$ cat config.mk
export PLATFORM = ihp-sg13g2
export DESIGN_NAME = unsigned_mul_8x8_ha_reduce
export DESIGN_NICKNAME = d
export VERILOG_FILES = /design/src/rtl/unsigned_mul_8x8_ha_reduce.sv
export SDC_FILE = /design/constraint.sdc
export NUM_CORES = 1
export LEC_CHECK = 0
export ABC_CLOCK_PERIOD_IN_PS = 8390
export BUFFER_PORTS_ARGS = -buffer_cell sg13g2_buf_4
export CAP_MARGIN = 20
export CORE_AREA = 24 24 154 157
export CTS_CLUSTER_SIZE = 4
export DETAILED_ROUTE_END_ITERATION = 8
export DIE_AREA = 0 0 178 181
export PLACE_DENSITY = 0.93
export SETUP_SLACK_MARGIN = 0.3
export SLEW_MARGIN = 0
export SYNTH_ARGS = -nofsm -noshare
export SYNTH_HDL_FRONTEND = slang
export SYNTH_SLANG_ARGS = --single-unit
$ cat constraint.sdc
create_clock -name clk -period 8.39 [get_ports clk]
set_input_delay 1.2585 -clock clk [delete_from_list [all_inputs] [get_ports clk]]
set_output_delay 1.2585 -clock clk [all_outputs]
set_load 0.02 [all_outputs]
$ cat src/rtl/unsigned_mul_8x8_ha_reduce.sv
// Final reduction stage of an 8x8 unsigned multiplier.
// Four half-adder compressed groups, each a 9-bit sum row (t) and a 7-bit carry row (b),
// are accumulated one group per cycle into a 17-bit exact sum. The 16-bit product is
// then either saturated or wrapped, depending on SAT_EN.
module unsigned_mul_8x8_ha_reduce #(
  parameter int unsigned SAT_EN = 1
) (
  input  logic        clk,
  input  logic        rst_n,
  input  logic        in_valid,
  output logic        in_ready,
  input  logic [6:0]  ha_array_0_b,
  input  logic [6:0]  ha_array_1_b,
  input  logic [6:0]  ha_array_2_b,
  input  logic [6:0]  ha_array_3_b,
  input  logic [8:0]  ha_array_0_t,
  input  logic [8:0]  ha_array_1_t,
  input  logic [8:0]  ha_array_2_t,
  input  logic [8:0]  ha_array_3_t,
  output logic        out_valid,
  input  logic        out_ready,
  output logic [15:0] p,
  output logic        ovf
);

  localparam logic [1:0] IDLE = 2'd0;
  localparam logic [1:0] ACC  = 2'd1;
  localparam logic [1:0] DONE = 2'd2;

  logic [1:0]  state;
  logic [1:0]  gc;
  logic [16:0] acc;
  logic [8:0]  t_reg [4];
  logic [6:0]  b_reg [4];

  logic        take;
  logic [9:0]  group_val;
  logic [16:0] addend;
  logic [16:0] sum_next;
  logic [15:0] p_next;

  assign in_ready  = (state == IDLE);
  assign out_valid = (state == DONE);
  assign take      = in_valid && in_ready;

  // Capture all four groups on a transfer so later input changes cannot reach the result
  always_ff @(posedge clk) begin
    if (take) begin
      t_reg[0] <= ha_array_0_t;
      t_reg[1] <= ha_array_1_t;
      t_reg[2] <= ha_array_2_t;
      t_reg[3] <= ha_array_3_t;
      b_reg[0] <= ha_array_0_b;
      b_reg[1] <= ha_array_1_b;
      b_reg[2] <= ha_array_2_b;
      b_reg[3] <= ha_array_3_b;
    end
  end

  // Weight the current group (carry row sits two places above the sum row), shift by 2*gc, and add
  always_comb begin
    group_val = {1'b0, t_reg[gc]} + {1'b0, b_reg[gc], 2'b00};
    addend    = {7'd0, group_val} << {gc, 1'b0};
    sum_next  = acc + addend;
    if ((SAT_EN != 0) && sum_next[16]) begin
      p_next = 16'hFFFF;
    end else begin
      p_next = sum_next[15:0];
    end
  end

  // Control: IDLE accepts, ACC adds one group per cycle, DONE holds the result until consumed
  always_ff @(posedge clk or negedge rst_n) begin
    if (!rst_n) begin
      state <= IDLE;
      gc    <= 2'd0;
      acc   <= 17'd0;
      p     <= 16'd0;
      ovf   <= 1'b0;
    end else begin
      case (state)
        IDLE: begin
          if (in_valid) begin
            state <= ACC;
            gc    <= 2'd0;
            acc   <= 17'd0;
          end
        end
        ACC: begin
          acc <= sum_next;
          gc  <= gc + 2'd1;
          if (gc == 2'd3) begin
            state <= DONE;
            p     <= p_next;
            ovf   <= sum_next[16];
          end
        end
        DONE: begin
          if (out_ready) begin
            state <= IDLE;
          end
        end
        default: begin
          state <= IDLE;
        end
      endcase
    end
  end

endmodule

After elaboration in Yosys (flattened, before gate mapping). Memories as Yosys holds them, arrays and structs flattened. Cells that the tools add are included.

Flip-flop bits (word level): 38. Bits in writable memories: 64. Bits of input ports: 68. Output and inout port bits: 19. Memories: 2.

Memories: t_reg (words 4, bits a word 9, read ports 1, clocked after memory_dff 0, wr ports 4, line 33) `logic [8:0] t_reg [4];`; b_reg (words 4, bits a word 7, read ports 1, clocked after memory_dff 0, wr ports 4, line 34) `logic [6:0] b_reg [4];`.

Add/subtract/negate cells: 3. Eq/ne operators: 6. Shifts and indexed selects: 1. Multiplexer cells: 11. Reduce and logical (&&, ||, !) cells: 6.

Operators with widths (count): 17-bit one-hot mux with 2 select lines (1); 17-bit adder (1); 17-bit two-way mux (1); 10-bit by 3-bit << shifter with 17-bit output (1); 16-bit two-way mux (1); 9-bit by 9-bit adder with 10-bit output (1); 2-bit two-way mux (4); 2-bit one-hot mux with 3 select lines (1); 2-bit == test, second input constant (2); 2-bit inequality test, second input constant (2); 2-bit one-hot mux with 2 select lines (1); 2-bit AND reduction (2); 3-bit AND reduction (1); 2-bit by 1-bit adder with 2-bit output, second input constant (1); 2-bit by 1-bit == test with 1-bit output, second input constant (1); 2-bit zero test (1); 1-bit two-way mux (2); 2-bit by 1-bit inequality test with 1-bit output, second input constant (1); 2-bit nonzero test (1); 1-bit logical AND (1).

Longest topological paths before layout. Gate-level depths: netlist of run 1. An unclocked memory read counts as a cell.

Depth after elaboration: 5. Gate-level depth with buffers: 20. Gate-level depth less buffers: 17.

Worst setup path before layout of run 1. OpenSTA, ideal clock, no wires.

Path type: register -> register. From: reg gc[0]. To: reg p[12]. Setup time: 129 ps. Arrival: 2546 ps. Path slack: 5715 ps. Stages on the path, launching flop included: 19. Buffers on the path: 2. Period minus slack after synthesis: 2675 ps. Path through: dfrbpq_1 > buf_8 > inv_1 > mux4_1 > nor4_2 > nor4_1 > or4_1 > xnor2_1 > mux2_1 > o21ai_1 > o21ai_1 > o21ai_1 > o21ai_1 > and4_2 > a21o_1 > xnor2_1 > nor2_2 > buf_8 > a22oi_1.

Word-level cells in the longest chain between the ends: 5. Elaborated cells between the ends (all ways): 8. Those cells by class: add/sub: 2; eq/ne: 1; shift: 1; mux: 1; reduce/logical: 1; memory: 2.

RTL lines: from (decl) (line 31) `logic [1:0] gc;`; from (signal assigned) (line 91) `gc <= gc + 2'd1;`; memory read 4 x 9 bit or memory read 4 x 7 bit (tied branches); 9-bit by 9-bit adder with 10-bit output (line 62) `group_val = {1'b0, t_reg[gc]} + {1'b0, b_reg[gc], 2'b00};`; 10-bit by 3-bit << shifter with 17-bit output (line 63) `addend = {7'd0, group_val} << {gc, 1'b0};`; 17-bit adder (line 64) `sum_next = acc + addend;`; 16-bit two-way mux (line 65) `if ((SAT_EN != 0) && sum_next[16]) begin`; to (signal assigned) (line 94) `p <= p_next;`; to (decl) (line 22) `output logic [15:0] p,`.

Parallel ways exist; a longest one is shown, timed or not. A chain may end at the register's enable or synchronous reset.

Final worst setup path of run 1.
From: reg gc[1]. To: reg acc[11].

Word-level cells in the longest chain between the ends: 5. Elaborated cells between the ends (all ways): 6. Those cells by class: add/sub: 2; shift: 1; mux: 1; memory: 2.

RTL lines: memory read 4 x 9 bit or memory read 4 x 7 bit (tied branches); 9-bit by 9-bit adder with 10-bit output (line 62); 10-bit by 3-bit << shifter with 17-bit output (*) (line 63); 17-bit adder (*) (line 64); 17-bit one-hot mux with 2 select lines (*) (line 81) `case (state)`; to (signal assigned) (line 90) `acc <= sum_next;`; to (decl) (line 32) `logic [16:0] acc;`.

Mark *: on every way between the ends. The rest lies on a longest branch, timed or not.

==> results of run 1 <==
cell usage in the layout (no fill, tap or decap):
cell	netlist	routed
a21o_1	9	9
a21oi_1	24	24
a21oi_2	2	2
a221oi_1	3	3
a22oi_1	21	21
and2_1	7	7
and3_1	1	1
and4_1	1	1
and4_2	1	1
buf_1	26	34
buf_4	0	87
buf_8	4	16
dfrbpq_1	102	102
inv_1	34	44
mux2_1	70	70
mux4_1	14	14
nand2_1	49	49
nand2b_1	5	5
nand3_1	7	7
nand3b_1	1	1
nand4_1	2	2
nor2_1	26	26
nor2_2	2	2
nor2b_1	6	6
nor3_1	7	7
nor4_1	3	3
nor4_2	1	1
o21ai_1	49	49
or2_1	5	5
or3_1	4	4
or4_1	1	1
tiehi	1	64
xnor2_1	37	37
xor2_1	13	13
critical path, delay by kind of cell (launching register included):
kind            cells  cell delay, ns
xor+xnor            2            0.31
simple gates        4            0.56
mux                 2            0.45
flops               1            0.23
buf+inv             2            0.51
compound gates      9            1.37
routing by layer:
metal	GRT usage	routed length, um	vias to the layer above
Metal1	-	-	2254
Metal3	0.123	8080	148
Metal2	0.222	10900	1999
Metal4	0.00220	852	6
Metal5	0	13	-
worst min-delay path by stage:
stage,startpoint,to,slack (ns),cells after the start
detailed placement,ovf,ovf,0.29,2
CTS,ovf,ovf,0.30,2
global placement,ovf,ovf,0.29,2
global route,p[5],p[5],0.32,2
floorplan,acc[12],acc[12],0.28,2
finish,ovf,ovf,0.30,2
cell type report:
type,count,share of cell area
flip-flops and latches,102,0.406
multi-input cells,371,0.383
tie cells,64,0.0378
inverters,34,0.0151
clock buffers,17,0.0319
repair buffers,120,0.122
clock inverters,10,0.00443
per-stage QoR:
stage / instances / utilization / setup slack [ns]
2_1_floorplan: 602 / - / 5.72
3_3_place_gp: 691 / 0.711 / 5.07
3_5_place_dp: 691 / 0.711 / 4.92
4_1_cts: 718 / 0.738 / 4.88
5_1_grt: 718 / 0.738 / 4.48
6_report: 718 / 0.738 / 4.82
Yosys cell counts:
| cell | n | area, sq um |
|---|---|---|
| a21o_1 | 9 | 114 |
| a21oi_1 | 24 | 218 |
| a21oi_2 | 2 | 29.0 |
| a221oi_1 | 3 | 43.5 |
| a22oi_1 | 21 | 228 |
| and2_1 | 7 | 63.5 |
| and3_1 | 1 | 12.7 |
| and4_1 | 1 | 14.5 |
| and4_2 | 1 | 16.3 |
| buf_1 | 26 | 189 |
| buf_2 | 1 | 9.07 |
| buf_8 | 4 | 94.3 |
| dfrbpq_1 | 102 | 5000 |
| inv_1 | 34 | 185 |
| mux2_1 | 70 | 1270 |
| mux4_1 | 14 | 533 |
| nand2_1 | 49 | 356 |
| nand2b_1 | 5 | 45.4 |
| nand3_1 | 7 | 63.5 |
| nand3b_1 | 1 | 12.7 |
| nand4_1 | 2 | 21.8 |
| nor2_1 | 26 | 189 |
| nor2_2 | 2 | 21.8 |
| nor2b_1 | 6 | 54.4 |
| nor3_1 | 7 | 63.5 |
| nor4_1 | 3 | 32.7 |
| nor4_2 | 1 | 21.8 |
| o21ai_1 | 49 | 445 |
| or2_1 | 5 | 45.4 |
| or3_1 | 4 | 50.8 |
| or4_1 | 1 | 14.5 |
| tiehi | 1 | 7.26 |
| xnor2_1 | 37 | 537 |
| xor2_1 | 13 | 189 |
cells by family after synthesis:
logic type                Yosys count  share of synthesized area
and+or+nand+nor                   129                      0.108
AOI/OAI and AO/OA                 108                      0.106
DFF                               102                      0.491
muxes                              84                      0.177
buffers and inverters              65                     0.0468
xor gates and xnor gates           50                     0.0712
other                               1                   0.000712
==> flow_summary_export.csv, run 1 <==
group,metric,value,unit
timing,slew_headroom,0.863,
floorplanning,die-height,181,um
critical_path,endpoint,"acc[11]",
clock_network,cts_sinks,102,
timing,tightest_slew,0.343,ns
critical_path,crit_fanout,6,
finish,largest_register_ffs,36,
timing,rsz0062_at_grt,"no",
timing,finalHoldViolations,0,
critical_path,criticalPathCategory,"flop to flop",
critical_path,crit_chain,"buf_1, buf_1, mux4_1, nand3_1, a221oi_1, nor4_1, or4_1, xnor2_1, mux2_1, o21ai_1, o21ai_1, o21ai_1, o21ai_1, a21oi_1, o21ai_1, xnor2_1, o21ai_1, nand2_1, o21ai_1",
placed_design,gp_congestion,0.548,
critical_path,slowest_delay,0.29,ns
placed_design,port_buffers,86,
finish,syn_to_final_growth,20.7,%
clock_network,clock_tree.root_cell,"buf_4",
floorplanning,nWellTaps,0,
floorplanning,rows,34,
critical_path,rr_endpoint,"acc[11]",
logic_synthesis,netlist_area,10200,sq um
timing,fin_hold_ws,0.301,ns
finish,multi_input_area,4710,sq um
routing,drt-initial-drc-count,330,
timing,fin_crit_sh,0.426,
critical_path,cp_common_cell,"o21ai_1",
floorplanning,core-area,16700,sq um
timing,slew_viol_final,0,
worst_hold_path,hold_path_class,"flop to flop",
critical_path,crit_path_start,"gc[1]",
critical_path,rr_startpoint,"gc[1]",
floorplanning,chipWidth,178,um
critical_path,start_kind,"flop",
timing,setup_tns,0,ns
clock_network,clk_pin_slew,0.04,ns
clock_network,post-cts-setup-buffers,0,
routing,drtPass1Iterations,5,
finish,stdcell_area,12300,sq um
logic_synthesis,yosys.cell_types.count,34,
grt,antenna_found_initial,0,
finish,drive_gt1_frac,0.152,
routing,final_antenna_net_count,0,
timing,fin_skew,0.00523,ns
timing,final-setup-viol-count,0,
floorplanning,die_area,32200,sq um
clock_network,clock_tree.buffer_depth,2,
logic_synthesis,ys_seq_area_frac,0.491,
grt,grt_pass1_vias,4443,
logic_synthesis,syn_avg_cell_area,18.9,sq um
finish,diodes,0,
clock_network,numCtsBuffers,17,
grt,grt_max_degree,17,
timing,fanout_violations,1,
routing,drc,0,
floorplanning,top_level_ports,87,
clock_network,hold_buffers,0,
grt,overflow,0,
clock_network,cts_resized,0,
logic_synthesis,syn_inst,539,
placed_design,placed_area,11800,sq um
critical_path,r2r_cells,19,
timing,fin_crit,3.57,ns
clock_network,htreeDepth,4,
finish,nFillCells,669,
finish,seqCellArea,5000,sq um
timing,timing.fmax,280,MHz
critical_path,required,8.60,ns
run,maxCapViolations,0,
clock_network,cts_tree,"built",
critical_path,reg2reg_slack,4.82,ns
logic_synthesis,ys_ff_latch,102,
clock_network,clock_latency,0.34,ns
routing,via_per_inst,6.14,
critical_path,cp_slowest_cell,"mux4_1",
outcome,status,"finished with violations",
critical_path,end_kind,"flop",
logic_synthesis,yosys_warnings,1,
floorplanning,initial_core_util,0.612,
grt,grt_pass1_wl,30600,um
placed_design,dp_hpwl,15700,um
critical_path,cp.arrival,3.78,ns
grt,grt_usage,0.0843,
finish,final_nets,778,
routing,wl,19800,um
outcome,violations,"fanout limit",
routing,post_drt_wl_per_cell,27.6,um
routing,via_count,4407,
Power of run 1 is not shown: default switching activity piles up to over one toggle a cycle in this logic, so the estimate is an artifact.
==> run 2, diff against run 1 <==
--- a/config.mk
+++ b/config.mk
@@ -5,14 +5,15 @@
 export SDC_FILE = /design/constraint.sdc
 export NUM_CORES = 1
 export LEC_CHECK = 0
-export ABC_CLOCK_PERIOD_IN_PS = 8390
+export ABC_AREA = 1
+export ABC_CLOCK_PERIOD_IN_PS = 3050
 export BUFFER_PORTS_ARGS = -buffer_cell sg13g2_buf_4
 export CAP_MARGIN = 20
-export CORE_AREA = 24 24 154 157
+export CORE_AREA = 24 24 164 167
 export CTS_CLUSTER_SIZE = 4
 export DETAILED_ROUTE_END_ITERATION = 8
-export DIE_AREA = 0 0 178 181
-export PLACE_DENSITY = 0.93
+export DIE_AREA = 0 0 188 191
+export PLACE_DENSITY = 0.84
 export SETUP_SLACK_MARGIN = 0.3
 export SLEW_MARGIN = 0
 export SYNTH_ARGS = -nofsm -noshare
==> constraint.sdc (replaced) <==
create_clock -name clk -period 3.05 [get_ports clk]
set_input_delay 0.4575 -clock clk [delete_from_list [all_inputs] [get_ports clk]]
set_output_delay 0.4575 -clock clk [all_outputs]
set_load 0.02 [all_outputs]
==> flow_summary_export.csv, run 2 <==
group,metric,value,unit
floorplanning,top_level_ports,87,
timing,final-setup-viol-count,0,
routing,drtPass1Iterations,4,
finish,diodes,0,
finish,final_common_cell,"buf_1",
worst_hold_path,holdCritStartpoint,"b_reg[3][2]",
clock_network,clk_pin_slew,0.03,ns
clock_network,hold_buffers,0,
floorplanning,rows,37,
logic_synthesis,synthTopCellsByCount,"nand2_1, dfrbpq_1, mux2_1",
placed_design,dp_hpwl,16100,um
critical_path,r2r_cells,34,
routing,wl,22800,um
critical_path,worst-path-buf-inv,21,
finish,final_cell_mix,"buf_1, dfrbpq_1, buf_4",
timing,timing.fmax,330,MHz
routing,post_drt_wl_per_cell,25.7,um
floorplanning,die-height,191,um
logic_synthesis,synthMostInstantiatedCell,"nand2_1",
placed_design,placed_area,11700,sq um
critical_path,cp_top_family,"buffers and inverters",
floorplanning,core-area,19500,sq um
logic_synthesis,yosysTopAreaCellShare,0.501,
critical_path,crit_fanout,8,
clock_network,clock_tree.buffer_depth,2,
floorplanning,initial_core_util,0.510,
logic_synthesis,netlist_area,9970,sq um
logic_synthesis,yosys.cell_types.count,26,
critical_path,cp.arrival,3.20,ns
critical_path,cp_slowest_cell,"dfrbpq_2",
finish,nFillCells,839,
routing,drt-initial-drc-count,435,
grt,grt_pass1_vias,5074,
routing,final_antenna_net_count,0,
critical_path,criticalPathCategory,"flop to flop",
critical_path,start_kind,"flop",
clock_network,cts_sinks,102,
worst_hold_path,hold_path_class,"flop to flop",
floorplanning,chipWidth,188,um
placed_design,gp_congestion,0.525,
routing,via_per_inst,5.75,
finish,syn_to_final_growth,35.4,%
worst_hold_path,min_path_cells,2,
finish,multi_input_area,4590,sq um
floorplanning,die_area,35900,sq um
outcome,status,"finished with violations",
critical_path,rr_startpoint,"gc[1]",
floorplanning,nWellTaps,0,
grt,grt_pass1_wl,34100,um
worst_hold_path,min_to,"b_reg[3][2]",
grt,antenna_found_initial,0,
timing,fin_crit_sh,0.993,
routing,via_count,5088,
grt,grt_usage,0.0830,
run,maxCapViolations,0,
timing,slew_viol_final,0,
timing,rsz0062_at_grt,"yes",
clock_network,clock_latency,0.31,ns
logic_synthesis,synth_area_leaders,"dfrbpq_1, mux2_1, nand2_1",
clock_network,numCtsBuffers,17,
critical_path,reg2reg_slack,0.02,ns
timing,fanout_violations,1,
logic_synthesis,ys_seq_area_frac,0.501,
logic_synthesis,ys_ff_latch,102,
logic_synthesis,synth_ff_type,"dfrbpq_1",
critical_path,end_kind,"flop",
logic_synthesis,syn_avg_cell_area,16.7,sq um
timing,fin_skew,0.0256,ns
timing,fin_crit,3.03,ns
critical_path,slowest_delay,0.23,ns
timing,tightest_slew,0.362,ns
finish,stdcell_area,13500,sq um
routing,drc,0,
timing,slew_headroom,0.856,
clock_network,clock_tree.root_cell,"buf_8",
timing,finalHoldViolations,0,
grt,overflow,0,
finish,final_nets,945,
logic_synthesis,yosys_warnings,1,
critical_path,cp_common_cell,"buf_1",
clock_network,htreeDepth,4,
finish,seqCellArea,5000,sq um
critical_path,rr_endpoint,"acc[4]",
outcome,violations,"fanout limit",
finish,largest_register_ffs,36,
logic_synthesis,syn_inst,596,
clock_network,cts_tree,"built",
critical_path,required,3.22,ns
placed_design,port_buffers,86,
grt,grt_max_degree,17,
finish,drive_gt1_frac,0.249,
logic_synthesis,synth_area_leader_cell,"dfrbpq_1",
[run 2: how the worst max path moves through the flow]
stage               startpoint  cells past startpoint  endpoint
global placement         gc[0]                     28      p[3]
detailed placement       gc[0]                     26      p[3]
CTS                      gc[0]                     30     p[15]
global route             gc[1]                     32      p[1]
finish                   gc[1]                     34    acc[4]
floorplan                gc[1]                     27      p[2]
[run 2: worst min-delay path: cells and delay by family, from the launching register on]
| family | cells | cell delay (ns) |
|---|---|---|
| AOI/OAI and AO/OA | 1 | 0.05 |
| buffers and inverters | 1 | 0.04 |
| DFF | 1 | 0.17 |
[run 2: final cells by class]
class / instances / share of cell area
sequential: 102 / 0.370
tie: 64 / 0.0344
timing repair buffer: 224 / 0.177
multi-input combinational: 426 / 0.340
clock inverter: 10 / 0.00403
clock buffer: 17 / 0.0555
inverter: 42 / 0.0187
[run 2: what timing repair did]
item | CTS | global route
setup buffers | 70 | 26
pin swaps | 13 | 30
endpoints found under the hold margin | 0 | 0
resized for setup | 23 | 44
endpoints found under the setup margin | 20 | 26
[run 2: per-layer routing]
| metal | routed length [um] | GRT usage |
|---|---|---|
| Metal3 | 8750 | 0.118 |
| Metal4 | 1530 | 0.00375 |
| Metal2 | 12400 | 0.224 |
| Metal5 | 40 | 0 |
[run 2: cell families after synthesis]
family | after synthesis | synth area share
AO/OA/AOI/OAI | 78 | 0.0840
XOR/XNOR | 22 | 0.0320
buffers and inverters | 67 | 0.0524
flip-flops | 102 | 0.501
multiplexers | 60 | 0.109
other | 1 | 0.000728
AND/OR/NAND/NOR | 266 | 0.221
[run 2: through the flow]
| stage | utilization | setup TNS [ns] | setup WS (ns) | instances | hold slack, ns |
|---|---|---|---|---|---|
| 6_report | 0.691 | 0 | 0.0216 | 885 | 0.293 |
| 5_1_grt | 0.691 | -0.364 | -0.0781 | 885 | 0.252 |
| 4_1_cts | 0.672 | 0 | 0.303 | 859 | 0.295 |
| 3_5_place_dp | 0.599 | -0.215 | -0.0519 | 762 | 0.287 |
| 3_3_place_gp | 0.599 | 0 | 0.155 | 762 | 0.284 |
| 2_1_floorplan | - | 0 | 0.517 | 659 | 0.270 |
Power of run 2 is left out for the same reason.
==> run 3, diff against run 2 <==
--- a/config.mk
+++ b/config.mk
@@ -9,11 +9,12 @@
 export ABC_CLOCK_PERIOD_IN_PS = 3050
 export BUFFER_PORTS_ARGS = -buffer_cell sg13g2_buf_4
 export CAP_MARGIN = 20
-export CORE_AREA = 24 24 164 167
+export CORE_AREA = 24 24 183 186
+export CTS_BUF_LIST = sg13g2_buf_4
 export CTS_CLUSTER_SIZE = 4
 export DETAILED_ROUTE_END_ITERATION = 8
-export DIE_AREA = 0 0 188 191
-export PLACE_DENSITY = 0.84
+export DIE_AREA = 0 0 207 210
+export PLACE_DENSITY = 0.69
 export SETUP_SLACK_MARGIN = 0.3
 export SLEW_MARGIN = 0
 export SYNTH_ARGS = -nofsm -noshare
==> flow_summary_export.csv, run 3 (synthesized netlist as in run 2, its figures left out) <==
group,metric,value,unit
outcome,status,"finished with violations",
outcome,violations,"fanout limit, setup timing",
timing,finalHoldViolations,0,
clock_network,cts_sinks,102,
timing,slew_viol_final,0,
critical_path,worst-path-buf-inv,5,
clock_network,clock_tree.buffer_depth,2,
routing,post_drt_wl_per_cell,24.6,um
grt,grt_pass1_wl,34600,um
floorplanning,rows,42,
critical_path,cp_common_cell,"nand2_2",
clock_network,htreeDepth,4,
grt,antenna_found_initial,0,
finish,diodes,0,
routing,drc,0,
timing,fin_ws,-0.0480,ns
timing,fin_crit,3.10,ns
grt,grt_usage,0.0700,
timing,fanout_violations,1,
clock_network,cts_tree,"built",
run,maxCapViolations,0,
critical_path,crit_fanout,8,
timing,timing.fmax,323,MHz
routing,wl,23000,um
clock_network,clk_pin_slew,0.05,ns
critical_path,start_kind,"flop",
finish,syn_to_final_growth,34.7,%
placed_design,dp_hpwl,16200,um
timing,tightest_slew,0.336,ns
placed_design,place_ws,-0.000935,ns
grt,grt_max_degree,17,
routing,drtPass1Iterations,4,
routing,drt-initial-drc-count,310,
routing,via_per_inst,5.51,
critical_path,cp_slowest_cell,"dfrbpq_2",
floorplanning,top_level_ports,87,
critical_path,cp_top_family,"simple AND/OR/NAND/NOR gates",
placed_design,port_buffers,86,
timing,final-setup-viol-count,19,
timing,fin_skew,0.00932,ns
finish,nFillCells,1397,
critical_path,criticalPathCategory,"flop to flop",
grt,grtUsagemetal3,0.106,
finish,final_nets,997,
critical_path,slowest_delay,0.26,ns
grt,grt.busiest_layer,"Metal2",
floorplanning,chipWidth,207,um
grt,grt_pass1_vias,5190,
critical_path,cp.arrival,3.29,ns
floorplanning,core-area,25200,sq um
clock_network,numCtsBuffers,17,
floorplanning,die_area,43500,sq um
timing,rsz0062_at_grt,"yes",
floorplanning,die-height,210,um
worst_hold_path,hold_path_class,"flop to flop",
finish,final_cell_mix,"buf_1, buf_4, dfrbpq_1",
grt,grt_use_metal2,0.175,
floorplanning,initial_core_util,0.395,
finish,largest_register_ffs,36,
critical_path,end_kind,"flop",
timing,slew_headroom,0.866,
floorplanning,nWellTaps,0,
grt,grt_util_metal4,0.00617,
clock_network,clock_latency,0.31,ns
finish,drive_gt1_frac,0.271,
critical_path,required,3.24,ns
finish,final_common_cell,"buf_1",
clock_network,clock_tree.root_cell,"buf_4",
grt,overflow,0,
routing,via_count,5165,
timing,fin_crit_sh,1.02,
placed_design,gp_congestion,0.527,
routing,final_antenna_net_count,0,
==> run 3: layer usage <==
metal   vias to the layer above  wire length (um)
Metal5                        -               115
Metal4                       16              1740
Metal3                      242              9200
Metal2                     2252             12000
Metal1                     2655                 -
==> run 3: what timing repair did <==
item,in CTS,in global routing
setup endpoints to repair,20,29
hold buffers,0,0
pin swaps,19,30
setup buffers,120,26
gates resized for setup,25,71
==> run 3: path summary, 6_finish.rpt <==
path	start	to	slack [ns]	cells after the start
min in group asynchronous	rst_n	p[11]	0.34	1
worst min-delay path	t_reg[1][0]	t_reg[1][0]	0.30	2
worst max-delay path	gc[0]	p[6]	-0.05	30
worst max register to register	gc[0]	p[6]	-0.05	30
max in group asynchronous	rst_n	acc[11]	2.16	3
worst min register to register	t_reg[1][0]	t_reg[1][0]	0.30	2
==> run 3: final cells by class <==
class                   instances  area [sq um]  share of cell area
multi-input cells             426          4590               0.342
tie cells                      64           464              0.0346
flip-flops and latches        102          5000               0.372
repair buffers                276          2820               0.210
clock inverters                10          54.4             0.00405
inverters                      42           249              0.0185
clock buffers                  17           247              0.0184
==> run 3: tightest hold or removal path, stage by stage (launching register included) <==
cell	delay, ns
dfrbpq_1	0.18
inv_1	0.04
a21oi_1	0.05
==> run 3: through the flow <==
stage                      util  hold WS [ns]  instances   TNS, ns  cell area (sq um)
final                     0.532         0.297        937    -0.595              13400
after global routing      0.532         0.282        937     -4.33              13400
after detailed placement  0.465         0.287        764  -0.00186              11700
after CTS                 0.517         0.301        911         0              13000
after global placement    0.465         0.283        764         0              11700
after floorplan               -         0.270        659         0              10400
Power of run 3 is left out for the same reason.
